[src/rtl/fetch_stage_reg.sv]
// fetch_stage_reg: two-entry skid buffer between fetch and decode.
// The head register drives the payload outputs directly; a second skid
// register catches one more instruction while decode stalls, so both
// valid/ready handshakes are fully registered.
// Optional feature: define FETCH_STAGE_REG_PERF_EN to add stall_cnt_r,
// a saturating count of cycles where decode stalled a valid head.
module fetch_stage_reg #(
  parameter int OPC_W = 5,
  parameter int REG_W = 4,
  parameter int IMM_W = 32
) (
  input  logic             clk_r,
  input  logic             reset_n_r,
  input  logic             in_valid_r,
  output logic             in_ready_r,
  input  logic [OPC_W-1:0] opcode_in_f_r,
  input  logic [REG_W-1:0] s1_in_f_r,
  input  logic [REG_W-1:0] s2_in_f_r,
  input  logic [REG_W-1:0] dest_in_f_r,
  input  logic [IMM_W-1:0] ime_data_in_f_r,
  input  logic             flush_r,
  output logic             out_valid_r,
  input  logic             out_ready_r,
  output logic [OPC_W-1:0] opcode_out_f_r,
  output logic [REG_W-1:0] s1_out_f_r,
  output logic [REG_W-1:0] s2_out_f_r,
  output logic [REG_W-1:0] dest_out_f_r,
  output logic [IMM_W-1:0] ime_data_out_f_r,
  output logic [1:0]       occ_r
`ifdef FETCH_STAGE_REG_PERF_EN
  ,
  output logic [15:0]      stall_cnt_r
`endif
);

  localparam int PW = OPC_W + 3 * REG_W + IMM_W;

  // The state encoding doubles as the occupancy count.
  typedef enum logic [1:0] {
    EMPTY = 2'd0,
    ONE   = 2'd1,
    FULL  = 2'd2
  } state_t;

  state_t        state_q;
  state_t        state_d;
  logic [PW-1:0] head_q;
  logic [PW-1:0] skid_q;
  logic [PW-1:0] in_pl;
  logic          push;
  logic          pop;
  logic          head_from_in;
  logic          head_from_skid;
  logic          skid_load;

  assign in_pl = {opcode_in_f_r, s1_in_f_r, s2_in_f_r, dest_in_f_r, ime_data_in_f_r};
  assign {opcode_out_f_r, s1_out_f_r, s2_out_f_r, dest_out_f_r, ime_data_out_f_r} = head_q;
  assign occ_r = state_q;

  assign push = in_valid_r && in_ready_r;
  assign pop  = out_valid_r && out_ready_r;

  // Next occupancy and which payload register loads what; flush wins over everything.
  always_comb begin
    state_d        = state_q;
    head_from_in   = 1'b0;
    head_from_skid = 1'b0;
    skid_load      = 1'b0;
    if (flush_r) begin
      state_d = EMPTY;
    end else begin
      case (state_q)
        EMPTY: begin
          if (push) begin
            state_d      = ONE;
            head_from_in = 1'b1;
          end
        end
        ONE: begin
          if (push && pop) begin
            head_from_in = 1'b1;
          end else if (push) begin
            state_d   = FULL;
            skid_load = 1'b1;
          end else if (pop) begin
            state_d = EMPTY;
          end
        end
        FULL: begin
          if (pop) begin
            state_d        = ONE;
            head_from_skid = 1'b1;
          end
        end
        default: begin
          state_d = EMPTY;
        end
      endcase
    end
  end

  // State plus registered handshake flags, so no input reaches an output combinationally.
  always_ff @(posedge clk_r or negedge reset_n_r) begin
    if (!reset_n_r) begin
      state_q     <= EMPTY;
      in_ready_r  <= 1'b0;
      out_valid_r <= 1'b0;
    end else begin
      state_q     <= state_d;
      in_ready_r  <= (state_d != FULL);
      out_valid_r <= (state_d != EMPTY);
    end
  end

  // Payload registers; the head keeps its last value when the buffer drains.
  always_ff @(posedge clk_r or negedge reset_n_r) begin
    if (!reset_n_r) begin
      head_q <= '0;
      skid_q <= '0;
    end else if (flush_r) begin
      head_q <= '0;
      skid_q <= '0;
    end else begin
      if (head_from_in) begin
        head_q <= in_pl;
      end else if (head_from_skid) begin
        head_q <= skid_q;
      end
      if (skid_load) begin
        skid_q <= in_pl;
      end
    end
  end

`ifdef FETCH_STAGE_REG_PERF_EN
  // Saturating count of cycles where decode held off a valid head; flush leaves it alone.
  always_ff @(posedge clk_r or negedge reset_n_r) begin
    if (!reset_n_r) begin
      stall_cnt_r <= 16'h0000;
    end else if (out_valid_r && !out_ready_r && (stall_cnt_r != 16'hFFFF)) begin
      stall_cnt_r <= stall_cnt_r + 16'h0001;
    end
  end
`endif

endmodule
[config.mk]
export PLATFORM = ihp-sg13g2
export DESIGN_NAME = fetch_stage_reg
export DESIGN_NICKNAME = d
export VERILOG_FILES = /design/src/rtl/fetch_stage_reg.sv
export SDC_FILE = /design/constraint.sdc
export NUM_CORES = 1
export LEC_CHECK = 0
export BUFFER_PORTS_ARGS = -buffer_cell sg13g2_buf_4
export CORE_ASPECT_RATIO = 0.9
export CORE_MARGIN = 24
export CORE_UTILIZATION = 55
export DETAILED_ROUTE_END_ITERATION = 6
export PLACE_DENSITY_LB_ADDON = 0.08
export SKIP_CTS_REPAIR_TIMING = 1
export SYNTH_ARGS = -nofsm -noshare
export SYNTH_HDL_FRONTEND = slang
export SYNTH_SLANG_ARGS = --single-unit
export TNS_END_PERCENT = 10
[constraint.sdc]
create_clock -name clk_r -period 2.33 [get_ports clk_r]
set_input_delay 0.5825 -clock clk_r [delete_from_list [all_inputs] [get_ports clk_r]]
set_output_delay 0.5825 -clock clk_r [all_outputs]
set_load 0.02 [all_outputs]
==> metrics list, run 1 <==
- The flow ran to the end, but the final reports show violations.
- The final reports fail on max-fanout violations.
- Core Box Area: 15600 um^2
- At the pin with the least slew margin, the transition time is 0.254 ns.
* Commonest cells in the netlist: 138 x a21oi_1, 102 x dfrbpq_1, 92 x nand2_1
- Metal2 routed wirelength after detailed routing: 9.40 mm
- Setup repair after global routing missed its margin: false
- The initial antenna violation count is 0.
- Subtracting the final worst setup slack from the clock period gives 1.39 ns.
* Synthesized net count: 565
* Buffers added on ports: 106
* Total length of routed Metal3 wires: 7.73 mm
- Share of Yosys cell area claimed by the top area cell type: 0.565
- Routed WL: 17.7 mm
* Comb pwr share: 0.144
- The floorplan step defined a die boundary enclosing 30600 um^2.
- Pin placement for this block handled 107 I/O pins.
- The clock reaches the later pin of the worst-skew pair after about 0.34 ns.
- Net switching power of the design: 0.000817 W
* Register-to-Register Path Depth: 6
- Final worst clock skew: 0.00286 ns
- CTS HTree Levels: 4
- Power spread over the standard cell area amounts to 389 nW/um^2.
- Antenna cell count: 0
- STA puts the critical path data required time at approximately 2.6 ns.
- Height of the die: 168 um
- The max-fanout violation count was 1.
- Residual overflow from global routing: 0
- Counting the buffers created by CTS gives 17.
- Max Clk Rate: 720 MHz
* Flops & latches, synth: 102
- Synthesized cell area: approximately 8800 um^2
* Biggest area consumer among synthesized cells: dfrbpq_1
- Final Hold Viols: 0
- Post-CTS clock slew at the launch and capture registers of the worst setup and hold paths: 0.04 ns
- RD Place Congestion: between 0.5 and 0.6
- Share of layout cells above drive strength 1: 0.226
* Buffer levels on the longest clock path: 2
* Sum of negative setup slack: 0 ns
* Startpoint type of the worst setup path: primary input
* Tap cell count: 0
- Ranked by total cell area, the synthesized netlist is headed by dfrbpq_1 57%, a21oi_1 14%, nand2_1 7.6%, o21ai_1 5.2%, nand2b_1 5.0%.
- Portion of the post-synthesis area used by sequential elements: 0.565
* Number of optimization iterations in the first detailed-route pass: 4
- Setup violations remaining at the end of the flow were counted as 0.
- The wire-length estimate of the detail-placed layout is 14.2 mm.
* Number of unique standard cell types used by synthesis: 23
* Static leakage power: 374 nW
* Share of power burned in registers: 0.626
- The path class of the tightest hold or removal check is flop to flop.
- In this run the clock root is driven by a buf_4.
- Dividing the detail-routed wire length by the instance count gives 26.2 um.
- Across the VDD grid, the largest voltage drop is approximately 5500 uV.
- The floorplan has 31 rows.
- Signal arrival time at the worst endpoint: 1.61 ns
- Tot GR Track Use: 0.0803
- Mean post-synth cell area: 17.3 um^2
* Final-layout worst hold slack: 0.291 ns
- After detailed routing, the number of remaining DRC violations is 0.
- At the end of the flow, the number of nets in the layout was 722.
- CTS saw 102 sinks.
- Die extent in x: about 180 um
* Number of max-slew violations in the final report: 0
- Of the total power, the clock network draws 0.229.
* Startpoint of the worst-slack reg-to-reg timing path: occ_r[1]
* Metal4 wire length: 540 um
- Library cell with the highest instance count after synthesis: a21oi_1
- Endpoint of the worst register-to-register path: head_q[37]
* Pint: 0.00338 W
- Entering global routing, the biggest net connects 17 pins.
- Hold Path Sink: head_q[32]
- Via count of the routed design: 4088
- For this run, the number of Yosys warnings is 1.
- Wire length of the first global-routing pass: about 29 mm
* Reg2reg setup slack: 0.97 ns
- Violation count after the first detailed-routing iteration: 185
- Post-detailed-route count of antenna-violating nets: 0
* Top_reg_cell synth: dfrbpq_1
- By startpoint and endpoint, the worst setup path is classified as primary input to flop.
- CTS tree: built
* Routed via count divided by cell count: 6.05
- Max-cap violation count: 0
- Slew margin rel.: 0.899
* Synth Instances: 511
- Largest driver fanout on the critical path: 8
- The number of global-route vias before repair came to 4359.
- Of the total power, the share spent switching nets is 0.195.
- The worst hold path was traced through 2 stages.
- The worst setup path is captured at a flop.
* Final period utilization: 0.596
* Area growth, synth to finish: 22.1%
- The initial utilization of the core area, before any placement, comes to 0.565.
* Min-delay src: head_q[32]
worst max-delay path: stages:
cell and delay (ns):
buf_4 0.07, nand3b_1 0.16, a21o_1 0.24, buf_1 0.19
buf_1 0.19, o21ai_1 0.13, a21oi_1 0.05
state kept, by name (all words and copies together) (netlist names):
register / count
out_valid_r: 1
in_ready_r: 1
head_q: 49
skid_q: 49
occ_r: 2
routing by layer:
layer | GRT usage | share of wire | vias to the layer above
Metal5 | 0 | 0.0012 | -
Metal4 | 0 | 0.031 | 3
Metal3 | 0.122 | 0.44 | 92
Metal2 | 0.209 | 0.53 | 1856
Metal1 | - | - | 2137
cells by family after synthesis:
family          Yosys count  share of synthesized area
simple gates            160                      0.149
compound gates          202                      0.215
buf+inv                  46                     0.0688
flops                   102                      0.565
xor+xnor                  1                    0.00164
metrics by stage:
stage	utilization	total power (W)	setup WS, ns	area, um^2	cells
floorplan	-	0.00299	0.987	8840	511
global placement	0.662	0.00325	0.621	10300	649
detailed placement	0.662	0.00327	0.592	10300	649
CTS	0.690	0.00423	0.956	10800	676
global route	0.690	0.00435	0.833	10800	676
finish	0.690	0.00420	0.941	10800	676
worst max-delay path by stage:
| stage | cells past startpoint | start | endpoint | slack, ns |
|---|---|---|---|---|
| after floorplan | 7 | in_valid_r | skid_q[39] | 0.99 |
| after global placement | 8 | in_valid_r | head_q[33] | 0.62 |
| after detailed placement | 8 | in_valid_r | skid_q[29] | 0.59 |
| after CTS | 8 | in_valid_r | skid_q[29] | 0.96 |
| after global routing | 6 | occ_r[1] | skid_q[38] | 0.83 |
| final | 7 | in_valid_r | head_q[37] | 0.94 |
cell usage in the layout (no fill, tap or decap), drive strengths merged:
cell | Yosys | routed
a221oi | 1 | 1
or2 | 2 | 2
buf | 44 | 199
o21ai | 51 | 51
a21o | 1 | 1
nand3b | 2 | 2
nor2 | 1 | 1
nand2b | 49 | 49
nand2 | 102 | 102
and2 | 2 | 2
nor2b | 1 | 1
xnor2 | 1 | 1
inv | 2 | 12
a21oi | 149 | 149
dfrbpq | 102 | 102
nor3 | 1 | 1
area by class of cell:
| class | count | area [um^2] |
|---|---|---|
| flip-flops and latches | 102 | 5000 |
| fillers | 750 | 4850 |
| multi-input cells | 363 | 3230 |
| repair buffers | 182 | 2100 |
| clock buffers | 17 | 392 |
| clock inverters | 10 | 54.4 |
| inverters | 2 | 10.9 |
power by group through the flow:
| stage | combinational, W | sequential (W) | clock (W) |
|---|---|---|---|
| CTS | 0.000616 | 0.00263 | 0.000981 |
| finish | 0.000606 | 0.00263 | 0.000962 |
| global placement | 0.000604 | 0.00265 | 0 |
| global route | 0.000669 | 0.00264 | 0.00105 |
| detailed placement | 0.000614 | 0.00265 | 0 |
| floorplan | 0.000290 | 0.00270 | 0 |
Note: power is estimated with default switching activity, not from simulation.
==> inputs of run 2 (changes only) <==
==> constraint.sdc (replaced) <==
create_clock -name clk_r -period 1.36 [get_ports clk_r]
set_input_delay 0.34 -clock clk_r [delete_from_list [all_inputs] [get_ports clk_r]]
set_output_delay 0.34 -clock clk_r [all_outputs]
set_load 0.02 [all_outputs]
==> run 2 against run 1 <==
Effect of this change: the flow still finishes with violations (max-fanout violations); worst hold slack got worse by 0.12 ns; sequential power increased by 71%; sequential share of layout area down 1.3 points; wire length is 1.6% higher; first-iteration DRC count grew 14%; flip-flop and latch count unchanged; design area up 3.0%.
==> metrics list, run 2 (synthesis gave the netlist of run 1 again) <==
- The run finished, with violations left.
* Failing checks: max-fanout violations
- Crit path from: occ_r[1]
- Routability-driven placement finished with a final weighted congestion of 0.524.
* Filler cells: roughly 750
* Number of buffers and inverters on the critical path: 3
- The floorplan step set the die height to 168 um.
- For this design the ratio of total power to cell area is 653 nW/um^2.
- Largest vdd supply drop: ~8300 uV
- The worst register-to-register path begins at occ_r[1].
- Detailed routing placed a total of ~8.3 mm of wire on Metal3.
- After detailed placement, the design holds a cell count of 665.
* Hold Path Sink: skid_q[40]
- HPWL after DPL: between 10 and 15 mm
- The max-fanout violation count came to 1.
- Tot GR Track Use: 0.0818
* Non-filler instance count after layout: slightly below 700
* Wire length of the first global-routing pass: 29.1 mm
* Core Box Area: 15600 um^2
- Final period utilization: 0.890
* Metal4 wire length: around 170 um
- CTS HTree Levels: 4
* Critical path class: flop to flop
- Headroom to the max-slew limit came out at 0.910.
- The min-delay analysis places its worst path in the category primary input to flop.
* Worst Max-Slew Pin Slew: 0.225 ns
- I/O Pins: 107
* Register-to-Register Path Depth: 7
- Commonest non-fill, non-tap cell in the layout: a21oi_1
- Via count of the routed design: 4053
- CP Capture Type: flop
* Signal arrival time at the worst endpoint: 1.42 ns
* Number of design rule violations left after detail routing: 0
* Largest driver fanout on the critical path: 8
- On the worst path, the slowest cell contributes a delay of 0.22 ns.
* Worst path slowest cell: dfrbpq_1
- Number of max-slew violations in the final report: 0
- Leading cell types in the layout, fill and taps excluded: 138 x a21oi_1, 113 x buf_4, 102 x dfrbpq_1
- Overall power consumption after layout is estimated at 0.00725 W.
* CTS tree: built
- Family with the most delay on the worst path: simple AND/OR/NAND/NOR gates
- Metal2 routed wirelength after detailed routing: ~9.5 mm
- For the worst-skew pair, the clock arrives at the later sink with an insertion delay of 0.33 ns.
- Max-cap violation count: 0
* Maximum number of pins on one net before global-route repair: 17
- The floorplan has 31 rows.
- Across all hold checks on the routed design, the worst slack comes to around 0.17 ns.
- In this run, the number of DRC markers left after iteration 0 of detailed routing was 211.
* Number of clock buffers inserted by TritonCTS: 17
- Vias in the first global route: 4426
- The initial utilization of the core area, before any placement, comes to 0.565.
- The initial antenna violation count is 0.
- In this run the clock root is driven by a buf_4.
* Buffer levels on the longest clock path: 2
- The flow inserted 0 tap cells.
- Critical path's most frequent cell: buf_2
* Final Hold Viols: 0
- Minimum period implied by the final worst setup slack: 1.21 ns
- Traced cell by cell, the critical path runs through nand3b_1 -> nor3_2 -> buf_2 -> buf_2 -> buf_1 -> nand2b_1 -> a21oi_1.
* Final setup violation count: 0
- In this run the remaining antenna-violating nets after routing total 0.
- Antenna cell count: 0
* Residual overflow from global routing: 0
* Area growth, synth to finish: 25.7%
* Total Die Area: between 30000 and 40000 um^2
* Buffers added on ports: 106
- Setup repair after global routing left no endpoint under its margin.
* Share of layout cells above drive strength 1: 0.264
- In this run the horizontal extent of the chip is 182 um.
- Derived from the worst setup path, the maximum achievable clock frequency is 826 MHz.
- Count of nets after finishing: 738
- Routed WL: 18.0 mm
- Summed over all cells, the static leakage comes to roughly 360 nW.
- Endpoint of the worst register-to-register path: skid_q[30]
- Routed via count divided by cell count: 5.86
- On the final layout, the worst clock skew is 0.00534 ns.
* Critical path data required time: 1.57 ns
- The worst setup path is launched from a flop.
- Hold path cells: 3
* Min-delay src: s1_in_f_r[0]
- The clock drives 102 sinks.
- After clock tree synthesis, the clock-pin slew on the worst setup and hold paths is 0.04 ns.
- Dividing the detail-routed wire length by the instance count gives 26.0 um.
* Number of optimization iterations in the first detailed-route pass: 4
- In this run the register-to-register setup slack is 0.15 ns.
[run 2: cell types whose count changed in the layout (fill, tap and decap cells not counted), sizes merged]
cell	before	now
buf	199	215
[run 2: through the flow]
| step | instance area (um^2) | setup TNS (ns) | utilization | setup WS (ns) |
|---|---|---|---|---|
| finish | 11100 | 0 | 0.710 | 0.149 |
| global route | 11100 | 0 | 0.710 | 0.0493 |
| CTS | 11100 | 0 | 0.710 | 0.110 |
| detailed placement | 10700 | -0.125 | 0.682 | -0.0448 |
| global placement | 10700 | 0 | 0.681 | 0.0857 |
| floorplan | 8840 | 0 | - | 0.259 |
[run 2: worst max-delay path by stage]
stage,endpoint,slack [ns],cells past startpoint
floorplan,skid_q[39],0.26,7
global placement,head_q[6],0.09,8
detailed placement,skid_q[30],-0.04,8
CTS,skid_q[30],0.11,7
global route,skid_q[29],0.05,7
finish,skid_q[30],0.15,7
[run 2: final cells by class]
class	instances	area [um^2]	area share
repair buffers	198	2420	0.218
flip-flops and latches	102	5000	0.450
clock inverters	10	54.4	0.00490
inverters	2	10.9	0.000980
clock buffers	17	392	0.0353
multi-input cells	363	3230	0.291
[run 2: power by group]
part           switching [W]  total (W)  internal, W
Combinational       0.000578    0.00111     0.000536
Sequential         0.0000972    0.00450      0.00440
Clock               0.000732    0.00164     0.000909
Total                0.00141    0.00725      0.00585
[run 2: layer usage]
metal | GRT usage | share of wire | up-vias
Metal3 | 0.136 | 0.46 | 38
Metal2 | 0.198 | 0.53 | 1843
Metal5 | 0 | 0 | -
Metal1 | - | - | 2172
Metal4 | 0.000586 | 0.0093 | 0
[run 2: worst register-to-register path, delay by kind of cell, from the launching register on]
family | cells | stage delay, ns
buffers and inverters | 3 | 0.39
AOI/OAI and AO/OA | 1 | 0.07
DFF | 1 | 0.22
and+or+nand+nor | 3 | 0.41
